`src/rtl/noc_flit_pkg.sv`:
```
// noc_flit_pkg: flit field positions and egress arbiter states shared by the VC buffer
package noc_flit_pkg;

    typedef enum logic [1:0] {
        ARB_IDLE,
        ARB_GRANT,
        ARB_LOCK
    } arb_state_e;

    function automatic int tail_bit(input int flit_width);
        return flit_width - 1;
    endfunction

    function automatic int head_bit(input int flit_width);
        return flit_width - 2;
    endfunction

endpackage

```
`src/rtl/noc_flit_fifo.sv`:
```
// noc_flit_fifo: one virtual channel's flit FIFO; read data comes from registered state only
module noc_flit_fifo #(
    parameter int FLIT_WIDTH = 32,
    parameter int DEPTH      = 4,
    parameter int CW         = $clog2(DEPTH + 1)
) (
    input  logic                  clk,
    input  logic                  rst,
    input  logic                  push,
    input  logic [FLIT_WIDTH-1:0] wdata,
    input  logic                  pop,
    output logic [FLIT_WIDTH-1:0] rdata,
    output logic [CW-1:0]         count
);
    localparam int PW = $clog2(DEPTH);

    logic [FLIT_WIDTH-1:0] mem [DEPTH];
    logic [PW-1:0]         wr_ptr;
    logic [PW-1:0]         rd_ptr;

    assign rdata = mem[rd_ptr];

    // storage is not reset; count alone decides whether an entry is visible
    always_ff @(posedge clk)
        if (push) mem[wr_ptr] <= wdata;

    // pointers wrap explicitly so DEPTH need not be a power of two
    always_ff @(posedge clk) begin
        if (rst) begin
            wr_ptr <= '0;
            rd_ptr <= '0;
            count  <= '0;
        end else begin
            if (push) wr_ptr <= wr_ptr == PW'(DEPTH - 1) ? '0 : wr_ptr + 1'b1;
            if (pop) rd_ptr <= rd_ptr == PW'(DEPTH - 1) ? '0 : rd_ptr + 1'b1;
            count <= count + CW'(push) - CW'(pop);
        end
    end

endmodule

```
`src/rtl/noc_flit_vc_buffer.sv`:
```
// noc_flit_vc_buffer: per-VC flit FIFOs feeding one egress port through a wormhole round-robin arbiter
module noc_flit_vc_buffer
    import noc_flit_pkg::*;
#(
    parameter int FLIT_WIDTH = 32,
    parameter int VCS        = 2,
    parameter int DEPTH      = 4
) (
    input  logic                      clk,
    input  logic                      rst,
    input  logic [VCS-1:0]            i_valid,
    output logic [VCS-1:0]            o_ready,
    input  logic [VCS*FLIT_WIDTH-1:0] i_flit,
    output logic [VCS-1:0]            o_valid,
    input  logic [VCS-1:0]            i_ready,
    output logic [FLIT_WIDTH-1:0]     o_flit
);
    localparam int CW = $clog2(DEPTH + 1);
    localparam int GW = VCS > 1 ? $clog2(VCS) : 1;
    localparam int TB = tail_bit(FLIT_WIDTH);

    logic [VCS-1:0]        push;
    logic [VCS-1:0]        pop;
    logic [VCS-1:0]        avail;
    logic [CW-1:0]         count [VCS];
    logic [FLIT_WIDTH-1:0] rdata [VCS];
    arb_state_e            state;
    logic [GW-1:0]         grant;
    logic [GW-1:0]         rr_ptr;
    logic [GW-1:0]         next_vc;
    logic [GW-1:0]         start;
    logic [GW-1:0]         pick;
    logic [GW-1:0]         idx;
    logic                  tail_pop;

    for (genvar v = 0; v < VCS; v++) begin : g_vc
        assign o_ready[v] = !rst && count[v] < CW'(DEPTH);
        assign push[v]    = i_valid[v] && o_ready[v];
        assign o_valid[v] = state != ARB_IDLE && grant == GW'(v) && count[v] != '0;
        assign pop[v]     = o_valid[v] && i_ready[v];
        // a VC is a candidate if it will still hold a flit after this edge
        assign avail[v]   = push[v] || count[v] > CW'(pop[v]);
        noc_flit_fifo #(
            .FLIT_WIDTH(FLIT_WIDTH),
            .DEPTH     (DEPTH)
        ) u_fifo (
            .clk  (clk),
            .rst  (rst),
            .push (push[v]),
            .wdata(i_flit[v*FLIT_WIDTH +: FLIT_WIDTH]),
            .pop  (pop[v]),
            .rdata(rdata[v]),
            .count(count[v])
        );
    end

    assign o_flit   = |o_valid ? rdata[grant] : '0;
    assign tail_pop = |pop && o_flit[TB];
    assign next_vc  = grant == GW'(VCS - 1) ? '0 : grant + 1'b1;
    assign start    = tail_pop ? next_vc : rr_ptr;

    // first candidate at or after start; scanning backwards lets the nearest one win
    always_comb begin
        pick = start;
        idx  = start;
        for (int i = VCS - 1; i >= 0; i--) begin
            idx = GW'((int'(start) + i) % VCS);
            if (avail[idx]) pick = idx;
        end
    end

    // grant is held until a tail flit leaves; only then does the round-robin pointer advance
    always_ff @(posedge clk) begin
        if (rst) begin
            state  <= ARB_IDLE;
            grant  <= '0;
            rr_ptr <= '0;
        end else if (state == ARB_IDLE || tail_pop) begin
            if (tail_pop) rr_ptr <= next_vc;
            state <= |avail ? ARB_GRANT : ARB_IDLE;
            if (|avail) grant <= pick;
        end else if (|pop) begin
            state <= ARB_LOCK;
        end
    end

endmodule

```
`config.mk`:
```
export PLATFORM = ihp-sg13g2
export DESIGN_NAME = noc_flit_vc_buffer
export DESIGN_NICKNAME = d
export VERILOG_FILES = /design/src/rtl/noc_flit_pkg.sv /design/src/rtl/noc_flit_fifo.sv /design/src/rtl/noc_flit_vc_buffer.sv
export SDC_FILE = /design/constraint.sdc
export NUM_CORES = 1
export LEC_CHECK = 0
export BUFFER_PORTS_ARGS = -buffer_cell sg13g2_buf_4
export CAP_MARGIN = 20
export CORE_MARGIN = 20
export CORE_UTILIZATION = 54
export DETAILED_ROUTE_END_ITERATION = 7
export GPL_ROUTABILITY_DRIVEN = 0
export PLACE_DENSITY_LB_ADDON = 0.25
export RECOVER_POWER = 100
export SLEW_MARGIN = 15
export SYNTH_ARGS = -nofsm -noshare
export SYNTH_HDL_FRONTEND = slang
export SYNTH_SLANG_ARGS = --single-unit
```
`constraint.sdc`:
```
create_clock -name clk -period 1.1 [get_ports clk]
set_input_delay 0.22 -clock clk [delete_from_list [all_inputs] [get_ports clk]]
set_output_delay 0.22 -clock clk [all_outputs]
set_load 0.05 [all_outputs]
```
# Word-level counts from Yosys, hierarchy flattened

Memory sizes are Yosys's and may differ from the RTL's. A register that Yosys moved wholly into a read port is not among the register bits.
Index checks and enable logic that the tools add are counted.

Bitwise operators: 2
Reductions and logical operators: 24
$lt $le $gt $ge: 7
Add/subtract/negate cells: 10
Muxes and demuxes: 27
Equality and inequality tests: 4

Operators with widths:

| kind                                                        | number |
|---|---|
| 2-to-1 mux 32 bit                                           | 4 |
| 2-to-1 mux 2 bit                                            | 10 |
| 2-to-1 mux 1 bit                                            | 13 |
| logical AND 1 bit                                           | 11 |
| adder 2 x 1 -> 2 bit (second input constant)                | 4 |
| == test 2 bit (second input constant)                       | 4 |
| adder 3 x 1 -> 3 bit                                        | 2 |
| greater-than comparator 3 x 1 -> 1 bit                      | 2 |
| less-than comparator 3 bit (second input constant)          | 2 |
| nonzero test 3 bit                                          | 2 |
| OR reduction 2 bit                                          | 3 |
| subtractor 3 x 1 -> 3 bit                                   | 2 |
| less-than comparator 1 x 2 -> 1 bit (second input constant) | 2 |
| nonzero test 2 bit                                          | 2 |
| logical OR 1 bit                                            | 3 |
| adder 1 bit (second input constant)                         | 2 |
| greater-or-equal comparator 2 bit (second input constant)   | 1 |
| logical NOT 2 bit                                           | 1 |
| inverter 1 -> 2 bit                                         | 1 |
| AND reduction 2 bit                                         | 1 |
| logical NOT 1 bit                                           | 1 |
| inverter 1 bit                                              | 1 |

Word-level logic and storage cells: 85
Memory bits (writable): 256
Input port bits: 70
Memories: 2
Register bits after elaboration: 18

Memories:

| memory             | depth | width | rd ports | clocked after memory_dff | write ports | RTL line            | text |
|---|---|---|---|---|---|---|---|
| g_vc[0].u_fifo.mem | 4     | 32    | 1        | 1                        | 1           | noc_flit_fifo.sv:17 | `logic [FLIT_WIDTH-1:0] mem [DEPTH];` |
| g_vc[1].u_fifo.mem | 4     | 32    | 1        | 1                        | 1           | noc_flit_fifo.sv:17 |  |

# Depth between registers and ports, before layout

Gate-level depths: netlist of run 1.

Depth after elaboration: 12
Mapped depth: 8

# Hierarchy

Synthesis of run 1 repeated with hierarchy kept, for this count alone.

Cells, all modules: 862
Area, all modules: 23452.9 um2

By module, submodules not included:

| module             | times used | cells each | area an instance (um2) |
|---|---|---|---|
| noc_flit_fifo      | 2          | 355        | 10977.1 |
| noc_flit_vc_buffer | 1          | 152        | 1498.7 |

# Worst setup path after synthesis of run 1

No wires, ideal clock.

Path kind: reg-to-output
Start: register grant
End: output port o_flit[22]
Cell stages (with the launch flop): 7
Path slack: -0.702 ns
Arrival: 1.582 ns
Cells stage by stage: dfrbpq_1 buf_8 buf_2 nor3_1 nor2_2 buf_2 a21oi_1

Longest elaborated chain between the ends: 5
Elaborated cells between the ends (all ways): 11

Ends and longest elaborated chain:

| what                            | RTL line                 | text |
|---|---|---|
| from (decl)                     | noc_flit_vc_buffer.sv:28 | `logic [GW-1:0] grant;` |
| from (signal assigned)          | noc_flit_vc_buffer.sv:81 | `if (\|avail) grant <= pick;` |
| inverter 1 bit                  | noc_flit_vc_buffer.sv:39 | `assign o_valid[v] = state != ARB_IDLE && grant == GW'(v) && count[v] != '0;` |
| logical AND 1 bit (2 in series) | noc_flit_vc_buffer.sv:39 |  |
| named net o_valid[0]            | noc_flit_vc_buffer.sv:14 | `output logic [VCS-1:0] o_valid,` |
| OR reduction 2 bit              | noc_flit_vc_buffer.sv:57 | `assign o_flit = \|o_valid ? rdata[grant] : '0;` |
| 2-to-1 mux 32 bit               | noc_flit_vc_buffer.sv:57 |  |
| to (decl)                       | noc_flit_vc_buffer.sv:16 | `output logic [FLIT_WIDTH-1:0] o_flit` |

The timed path passes the listed nets, and every way through them passes these cells. The select of a mux whose other input is x is not followed.

# Worst setup path after layout of run 1

Start: register state[1]
End: output port o_flit[26]

Longest elaborated chain between the ends: 5
Elaborated cells between the ends (all ways): 7

Ends and longest elaborated chain:

| what                            | RTL line                 | text |
|---|---|---|
| from (decl)                     | noc_flit_vc_buffer.sv:27 | `arb_state_e state;` |
| from (signal assigned)          | noc_flit_vc_buffer.sv:80 | `state <= \|avail ? ARB_GRANT : ARB_IDLE;` |
| nonzero test 2 bit (*)          | noc_flit_vc_buffer.sv:39 |  |
| logical AND 1 bit (2 in series) | noc_flit_vc_buffer.sv:39 |  |
| OR reduction 2 bit (*)          | noc_flit_vc_buffer.sv:57 |  |
| 2-to-1 mux 32 bit (*)           | noc_flit_vc_buffer.sv:57 |  |

Mark *: on every way between the ends. The rest lies on a longest branch, timed or not.

==> results of run 1 <==
==> area by class of cell <==
| type | instances | area (sq um) | area share, % |
|---|---|---|---|
| flip-flops and latches | 278 | 13600 | 42.2 |
| multi-input cells | 528 | 9240 | 28.6 |
| repair buffers | 291 | 5350 | 16.5 |
| clock buffers | 49 | 2030 | 6.27 |
| tie cells | 278 | 2020 | 6.24 |
| inverters | 8 | 61.7 | 0.191 |
| clock inverters | 1 | 7.26 | 0.0224 |
==> worst paths after layout <==
path / from / end / slack [ps] / depth (start not counted)
setup / recovery: state[1] / o_flit[26] / -390 / 7
hold / removal: i_flit[8] / g_vc[0].u_fifo.mem[1][8] / 120 / 2
setup reg to reg: grant / rr_ptr / -180 / 8
hold reg to reg: g_vc[1].u_fifo.mem[0][6] / g_vc[1].u_fifo.mem[0][6] / 310 / 1
==> per-stage QoR <==
stage          setup WS, ps  total power, uW  hold slack [ps]  area [sq um]
2_1_floorplan          -268            22000              269         26000
3_3_place_gp           -161            23400              292         28800
3_5_place_dp           -147            23600              299         28800
4_1_cts                -391            32800             95.2         31800
5_1_grt                -497            34000             83.1         32300
6_report               -395            33000              120         32300
==> repair_timing <==
action | CTS | global route
setup buffers | 25 | 10
gates cloned | 0 | 0
pin swaps | 20 | 13
setup endpoints to repair | 109 | 231
hold buffers | 0 | 0
resized for setup | 97 | 46
==> kinds of logic after synthesis <==
kind of cell           Yosys count  synth area share, %
buffers and inverters           74                 4.12
XOR/XNOR                        12                0.739
other                            1               0.0308
AND/OR/NAND/NOR                143                 5.35
AO/OA/AOI/OAI                   53                 2.15
multiplexers                   320                 29.9
flip-flops                     278                 57.7
==> flip-flops by register name (all words and copies together), names as in the netlist, named ones only <==
signal	count
g_vc.u_fifo.wr_ptr	4
state	2
g_vc.u_fifo.count	6
g_vc.u_fifo.rd_ptr	4
rr_ptr	1
g_vc.u_fifo.mem	256
grant	1
==> cells in the final DEF, fill, tap and decap left out, types with 7 or more instances in the layout <==
cell and instances:
a21oi_1 8, a21oi_2 32, buf_1 56, buf_16 66
buf_2 31, buf_4 79, buf_8 108, dfrbpq_1 270
dfrbpq_2 8, mux2_1 258, mux4_1 62, nand2_1 57
nand2_2 13, nor2_1 19, nor3_1 7, nor3_2 10
tiehi 278, xnor2_1 9
==> power groups by stage <==
stage	logic, uW	registers, uW	clock network [uW]
3_3_place_gp	4630	18800	0
4_1_cts	5180	18800	8880
5_1_grt	5760	19000	9220
2_1_floorplan	3550	18400	0
6_report	5370	18800	8820
3_5_place_dp	4720	18900	0
==> routing by layer <==
metal | vias up | GRT usage [%]
Metal1 | 4332 | -
Metal2 | 3618 | 22.0
Metal4 | 0 | 0
Metal5 | - | 0
Metal3 | 68 | 15.4
==> cell usage after synthesis, types with 2 or more instances <==
cell,count,area (sq um)
dfrbpq_1,278,13600
mux2_1,258,4680
nand2_1,68,494
mux4_1,62,2360
a21oi_1,40,363
nor2_1,21,152
buf_8,20,472
buf_1,18,131
buf_2,16,145
buf_4,12,174
nor3_1,11,99.8
xnor2_1,9,131
nor2b_1,7,63.5
inv_1,6,32.7
nor3_2,6,98.0
o21ai_1,6,54.4
and2_1,5,45.4
a221oi_1,3,43.5
and4_1,3,43.5
nand2b_1,3,27.2
nor2_2,3,32.7
nor4_2,3,65.3
or2_1,3,27.2
xor2_1,3,43.5
a21o_1,2,25.4
a22oi_1,2,21.7
nand2_2,2,21.8
nand3_1,2,18.1
nand4_1,2,21.8
==> results.json, run 1 <==
{
  "route.metal3.wl_microns": 19800,
  "rsz0062_at_grt": "true",
  "cap_violations": 0,
  "finalHoldViolations": 0,
  "combPwrFrac_pct": 16.3,
  "wl_metal2_microns": 23400,
  "antenna_found_initial": 0,
  "gr-total-overflow": 0,
  "p_switching_uw": 6090,
  "slew_violations": 0,
  "path_cells": "o21ai_1 -> nor2_2 -> nor2_2 -> buf_8 -> buf_1 -> a21oi_2 -> buf_8",
  "hold_class": "input port to flip-flop",
  "worstPathArrival_ps": 1270,
  "max_slew_margin_pct": 91.2,
  "pwr-share-seq_pct": 56.9,
  "vdd_ir_drop_max_v": 0.0115,
  "syn-cell-area_sq_um": 23600,
  "fillCellCount": 1549,
  "antenna_cells": 0,
  "synth_seq_cells": 278,
  "dieArea_sq_um": 62000,
  "cpLargestDelayFamily": "buffers and inverters",
  "drtPass1Iterations": 4,
  "crit_slowest_cell": "dfrbpq_2",
  "drive_gt1_share_pct": 25.3,
  "core-area_sq_um": 42600,
  "cts_max_level": 3,
  "critPathLaunchType": "flip-flop",
  "vias": 8018,
  "die-width_microns": 249,
  "fin_tns_setup_ps": -15740,
  "portBuffers": 105,
  "avgViaCountPerCell": 5.60,
  "path_buf_inv": 3,
  "finalCritPeriodShare_pct": 136,
  "violations": "setup timing",
  "intPower_uw": 26900,
  "ctsLongestPathBuffers": 3,
  "cts_made_buffers": 44,
  "die_height_microns": 249,
  "synth_ff_type": "dfrbpq_1",
  "max_stage_delay_ps": 200,
  "taps": 0,
  "rows": 54,
  "utilization_pct": 75.9,
  "nets": 1499,
  "drc_errors": 0,
  "path_clk_slew_ps": 30,
  "clock-sinks": 278,
  "syn2layout_area_growth_pct": 37.1,
  "clock_latency_ps": 300,
  "wl_per_cell_microns": 30.5,
  "dp_cells": 1354,
  "drv_fanout": 0,
  "p_leak_uw": 0.978,
  "wl_metal4_microns": 495,
  "clkPwrFrac_pct": 26.8,
  "crit_type": "flip-flop to primary output",
  "ctsRootBufferMaster": "buf_8",
  "grt_util_all_layers_pct": 9.20,
  "skew_ps": 4.82,
  "synth_cells": 881,
  "postLayoutSetupSlackWorst_ps": -395,
  "fin_cells": 1433,
  "ant_nets": 0,
  "setup_viol": 191,
  "grt_pass1_wl_microns": 65700,
  "initialDrtViolationCount": 321,
  "crit_fanout": 8,
  "worstMarginPinSlew_ps": 220,
  "start_util_pct": 55.3,
  "routed_wl_microns": 43700,
  "status": "finished with violations",
  "post-route-min-period_ps": 1490,
  "io_pins": 106,
  "syn_area_per_cell_sq_um": 26.8,
  "dp_hpwl_microns": 32200,
  "grt_max_degree": 9,
  "end_kind": "primary output",
  "route.top_layer_used": "Metal4",
  "synth-seq-area-share_pct": 57.7,
  "switching_share_pct": 18.5,
  "worstPathRequired_ps": 880,
  "cts_tree": "done",
  "p_per_area_nw_per_um2": 1020,
  "max_freq_mhz": 669,
  "ys_warn_count": 1,
  "grt_pass1_vias": 9086,
  "ys_types": 36
}
Note: power is estimated with default switching activity, not from simulation.
==> inputs of run 2 (changes only) <==
CORE_UTILIZATION = 53   (was 54)
SYNTH_HIERARCHICAL = 1   (was unset)
==> results.json, run 2 <==
{
  "ant_nets": 0,
  "status": "finished with violations",
  "cap_violations": 0,
  "finalCritPeriodShare_pct": 138,
  "taps": 0,
  "grt_util_all_layers_pct": 8.89,
  "die-width_microns": 250,
  "top_register": "g_vc.u_fifo/mem",
  "cts_tree": "done",
  "cts_made_buffers": 44,
  "syn2layout_area_growth_pct": 38.4,
  "portBuffers": 105,
  "avgViaCountPerCell": 5.62,
  "layout_common_cells": "tiehi, dfrbpq_1, mux2_1",
  "post-route-min-period_ps": 1520,
  "routed_wl_microns": 43500,
  "antenna_cells": 0,
  "dp_cells": 1326,
  "postLayoutSetupSlackWorst_ps": -420,
  "reg2reg_depth": 9,
  "vdd_ir_drop_max_v": 0.0172,
  "clkPwrFrac_pct": 29.3,
  "drc_errors": 0,
  "finalHoldViolations": 0,
  "slew_violations": 0,
  "dp_hpwl_microns": 31800,
  "max_slew_margin_pct": 92.2,
  "fin_cells": 1405,
  "max_freq_mhz": 658,
  "hold_class": "input port to flip-flop",
  "synthTopCellsByCount": "dfrbpq_1, mux2_1, mux4_1",
  "critPathLaunchType": "flip-flop",
  "ctsLongestPathBuffers": 3,
  "p_per_area_nw_per_um2": 929,
  "crit_fanout": 8,
  "ys_warn_count": 5,
  "r2r_slack_ps": -350,
  "start_util_pct": 54.8,
  "rsz0062_at_grt": "true",
  "multiInputGateArea_sq_um": 9300,
  "ctsRootBufferMaster": "buf_8",
  "wl_per_cell_microns": 30.9,
  "switching_share_pct": 17.8,
  "path_clk_slew_ps": 30,
  "die_height_microns": 250,
  "ys_types": 32,
  "synth-seq-area-share_pct": 58.1,
  "core-area_sq_um": 42800,
  "worstMarginPinSlew_ps": 196,
  "seq_area_sq_um": 13600,
  "final_common_cell": "tiehi",
  "hp-start": "i_flit[56]",
  "combPwrFrac_pct": 13.8,
  "drv_fanout": 0,
  "crit_type": "flip-flop to primary output",
  "utilization_pct": 75.8,
  "drtPass1Iterations": 4,
  "intPower_uw": 24800,
  "whs_path_depth": 2,
  "synth_top_area_cell": "dfrbpq_1",
  "violations": "setup timing",
  "synth_ff_type": "dfrbpq_1",
  "reg.largest.list": "g_vc.u_fifo/mem (256), g_vc.u_fifo/count (6)",
  "syn_area_per_cell_sq_um": 27.2,
  "antenna_found_initial": 0,
  "grt_max_degree": 9,
  "gr-total-overflow": 0,
  "cts_hold_buf": 0,
  "dieArea_sq_um": 62700,
  "use_metal2_pct": 21.9,
  "clock-sinks": 278,
  "synth_cells": 862,
  "p_switching_uw": 5380,
  "synth_area_leaders": "dfrbpq_1, mux2_1, mux4_1, nor2_1, a21oi_1",
  "drive_gt1_share_pct": 27.3,
  "skew_ps": 11.2,
  "busiest_layer": "Metal2",
  "clock_latency_ps": 310,
  "grt_util_metal3_pct": 14.3,
  "p_leak_uw": 0.993,
  "rows": 54,
  "synth_seq_cells": 278,
  "io_pins": 106,
  "grt_pass1_vias": 8683,
  "fillCellCount": 1523,
  "yosysMostFrequentCell": "dfrbpq_1",
  "nets": 1471,
  "pwr-share-seq_pct": 57.0,
  "rr_endpoint": "grant",
  "fin_tns_setup_ps": -32040,
  "grt_pass1_wl_microns": 63800,
  "vias": 7896,
  "largest_reg_flops": 256,
  "setup_viol": 302,
  "synth.top_cell.area_share_pct": 58.1,
  "end_kind": "primary output",
  "initialDrtViolationCount": 344,
  "syn-cell-area_sq_um": 23500,
  "worstHoldEndpoint": "g_vc[1].u_fifo/mem[3][24]",
  "power_uw": 30200,
  "cts_max_level": 3,
  "worstPathRequired_ps": 880,
  "worstPathArrival_ps": 1300,
  "use_metal4_pct": 0.0769
}
run 2: cell count changes in the layout (fill, tap and decap cells not counted), sizes merged, moves of 4 or more:
cell	before	now
mux2	258	262
a21oi	40	36
and2	5	36
buf	340	329
nor3	17	11
nand2	70	6
nor2	24	57
run 2: timing repair:
action | in CTS | in global routing
gates resized for setup | 128 | 61
endpoints found under the setup margin | 220 | 298
setup buffers | 31 | 12
pin swaps | 46 | 20
gates cloned | 0 | 0
run 2: how the worst max path moves through the flow:
stage	to	slack, ps	cells past startpoint
final	o_flit[18]	-420	6
after global routing	o_flit[18]	-520	6
after CTS	o_flit[5]	-430	7
after detailed placement	grant	-190	7
after global placement	o_flit[22]	-190	7
after floorplan	o_flit[0]	-270	5
run 2: cell families after synthesis:
group                     share of synthesized area (%)
and+or+nand+nor                                    4.74
DFF                                                58.1
xor gates and xnor gates                          0.743
muxes                                              30.7
other                                            0.0928
buffers and inverters                              3.74
AOI/OAI and AO/OA                                  1.92
run 2: power by group through the flow:
stage                     registers, uW  logic [uW]  clock network, uW
final                             17200        4160               8820
after CTS                         17200        4030               8890
after global placement            17200        3580                  0
after detailed placement          17200        3640                  0
after global routing              17300        4470               9240
after floorplan                   16900        2590                  0
run 2: metrics by stage:
| stage | worst slack [ps] | instance area [sq um] | hold WS, ps |
|---|---|---|---|
| after global placement | -185 | 28600 | 303 |
| final | -420 | 32500 | 119 |
| after CTS | -435 | 31800 | 95.8 |
| after detailed placement | -187 | 28600 | 308 |
| after floorplan | -268 | 25800 | 273 |
| after global routing | -521 | 32500 | 92.8 |
run 2: critical path: stages (launching register included):
cell      delay [ps]
dfrbpq_2         220
buf_8            120
buf_2            110
mux4_1           290
a21oi_2          100
nor2_2            60
buf_8             90
run 2: layout make-up:
class	count	area share (%)
flip-flops and latches	278	42.0
multi-input cells	513	28.7
repair buffers	280	16.7
clock buffers	49	6.24
tie cells	278	6.22
inverters	6	0.190
clock inverters	1	0.0224
run 2: layer usage:
| layer | part of all wire, % | vias up | routed length (microns) |
|---|---|---|---|
| Metal1 | - | 4230 | - |
| Metal2 | 55 | 3568 | 23900 |
| Metal3 | 43 | 92 | 18900 |
| Metal4 | 1.4 | 6 | 627 |
| Metal5 | 0.039 | - | 17 |
==> inputs of run 3 (changes only) <==
==> constraint.sdc (replaced) <==
create_clock -name clk -period 1.1 [get_ports clk]
set_input_delay 0.165 -clock clk [delete_from_list [all_inputs] [get_ports clk]]
set_output_delay 0.165 -clock clk [all_outputs]
set_load 0.05 [all_outputs]
==> results.json, run 3 (same netlist as run 2, synthesis figures left out) <==
{
  "p_leak_uw": 0.996,
  "rows": 54,
  "fillCellCount": 1494,
  "wl_per_cell_microns": 30.8,
  "clkPwrFrac_pct": 29.2,
  "clock_latency_ps": 300,
  "seq_area_sq_um": 13600,
  "drive_gt1_share_pct": 28.5,
  "antenna_found_initial": 0,
  "dpl_cell_area_sq_um": 28500,
  "path_clk_slew_ps": 30,
  "grt_max_degree": 9,
  "core-area_sq_um": 42800,
  "crit_top_cell": "buf_16",
  "worstMarginPinSlew_ps": 229,
  "io_pins": 106,
  "fin_tns_setup_ps": -42680,
  "cpLargestDelayFamily": "buffers and inverters",
  "switching_share_pct": 17.8,
  "die-width_microns": 250,
  "top_register": "g_vc.u_fifo/mem",
  "crit_type": "flip-flop to primary output",
  "cts_made_buffers": 44,
  "max_stage_delay_ps": 260,
  "path_buf_inv": 3,
  "grt_pass1_wl_microns": 64300,
  "timing.rr.start": "g_vc[1].u_fifo/count[2]",
  "p_per_area_nw_per_um2": 927,
  "dieArea_sq_um": 62700,
  "post-route-min-period_ps": 1470,
  "drc_errors": 0,
  "hp-start": "i_flit[5]",
  "violations": "setup timing",
  "multiInputGateArea_sq_um": 9330,
  "rsz0062_at_grt": "true",
  "vias": 7890,
  "end_kind": "primary output",
  "postLayoutSetupSlackWorst_ps": -371,
  "gr-total-overflow": 0,
  "whs_ps": 63.2,
  "grt_pass1_vias": 8814,
  "vdd_ir_drop_max_v": 0.0212,
  "ctsLongestPathBuffers": 3,
  "syn2layout_area_growth_pct": 38.7,
  "utilization_pct": 76.0,
  "max_slew_margin_pct": 90.9,
  "avgViaCountPerCell": 5.62,
  "whs_path_depth": 2,
  "worstPathRequired_ps": 940,
  "cts_max_level": 3,
  "reg2reg_depth": 8,
  "p_switching_uw": 5360,
  "fin_area_sq_um": 32500,
  "ctsRootBufferMaster": "buf_8",
  "path_cells": "buf_16 -> buf_16 -> mux4_1 -> and2_1 -> a21oi_2 -> nor2_2 -> buf_8",
  "reg.largest.list": "g_vc.u_fifo/mem (256), g_vc.u_fifo/count (6)",
  "cts_hold_buf": 0,
  "start_util_pct": 54.8,
  "critPathLaunchType": "flip-flop",
  "drtPass1Iterations": 4,
  "cap_violations": 0,
  "largest_reg_flops": 256,
  "antenna_cells": 0,
  "intPower_uw": 24800,
  "ant_nets": 0,
  "cts_tree": "done",
  "dp_hpwl_microns": 31700,
  "finalHoldViolations": 0,
  "slew_violations": 0,
  "grt_util_all_layers_pct": 8.92,
  "routed_wl_microns": 43300,
  "final_common_cell": "tiehi",
  "setup_viol": 267,
  "drv_fanout": 0,
  "initialDrtViolationCount": 318,
  "portBuffers": 105,
  "cp_num_cells": 7,
  "crit_slowest_cell": "dfrbpq_2",
  "pwr-share-seq_pct": 56.9,
  "hold_class": "input port to flip-flop",
  "nets": 1471,
  "crit_fanout": 8,
  "taps": 0,
  "worstPathArrival_ps": 1310,
  "status": "finished with violations",
  "die_height_microns": 250,
  "max_freq_mhz": 680,
  "r2r_slack_ps": -240,
  "layout_common_cells": "tiehi, dfrbpq_1, mux2_1",
  "clock-sinks": 278,
  "skew_ps": 5.34,
  "finalCritPeriodShare_pct": 134,
  "combPwrFrac_pct": 13.9
}
run 3: changes by cell type in the layout (fill, tap and decap cells not counted), moves of 2 or more:
cell,previous run,this run
buf_2,23,32
buf_1,58,47
and2_1,27,25
buf_8,95,97
and2_2,9,11
a21oi_2,31,33
a21oi_1,5,3
run 3: power by group through the flow:
stage                     combinational (uW)  clock [uW]  sequential [uW]
final                                   4180        8810            17200
after global routing                    4490        9250            17300
after CTS                               4000        8880            17200
after detailed placement                3600           0            17300
after global placement                  3540           0            17200
after floorplan                         2590           0            16900
run 3: final timing paths:
check,to
max,o_flit[6]
min reg2reg,state[0]
max reg2reg,g_vc[1].u_fifo/mem[1][18]
min,g_vc[0].u_fifo/mem[2][5]
run 3: metrics by stage:
| stage | power, uW | instances | setup WS [ps] |
|---|---|---|---|
| finish | 30200 | 1405 | -371 |
| global route | 31100 | 1405 | -455 |
| CTS | 30000 | 1396 | -402 |
| detailed placement | 20900 | 1326 | -157 |
| global placement | 20800 | 1326 | -122 |
| floorplan | 19500 | 1137 | -256 |
run 3: area by class of cell:
type | count | share of cell area (%)
multi-input combinational | 513 | 28.7
timing repair buffer | 280 | 16.8
tie | 278 | 6.20
inverter | 6 | 0.201
sequential | 278 | 41.9
clock buffer | 49 | 6.23
clock inverter | 1 | 0.0223
run 3: repair_timing:
action,4_1_cts,5_1_grt
pin swaps,39,29
setup buffers,20,28
setup endpoints to repair,171,269
resized for setup,117,86
run 3: metal layers:
metal / vias up / wire (microns) / part of all wire (%) / global-route usage [%]
Metal1: 4221 / - / - / -
Metal2: 3588 / 23800 / 55 / 22.1
Metal3: 81 / 18900 / 44 / 14.4
Metal4: 0 / 594 / 1.4 / 0
Metal5: - / 0 / 0 / 0
run 3: worst register-to-register path, stage delays in order (launching register included):
cell,delay (ps)
dfrbpq_2,200
buf_8,80
nor2_2,80
and2_1,250
nand2_2,100
nor2_2,140
buf_8,140
buf_16,90
mux2_1,160
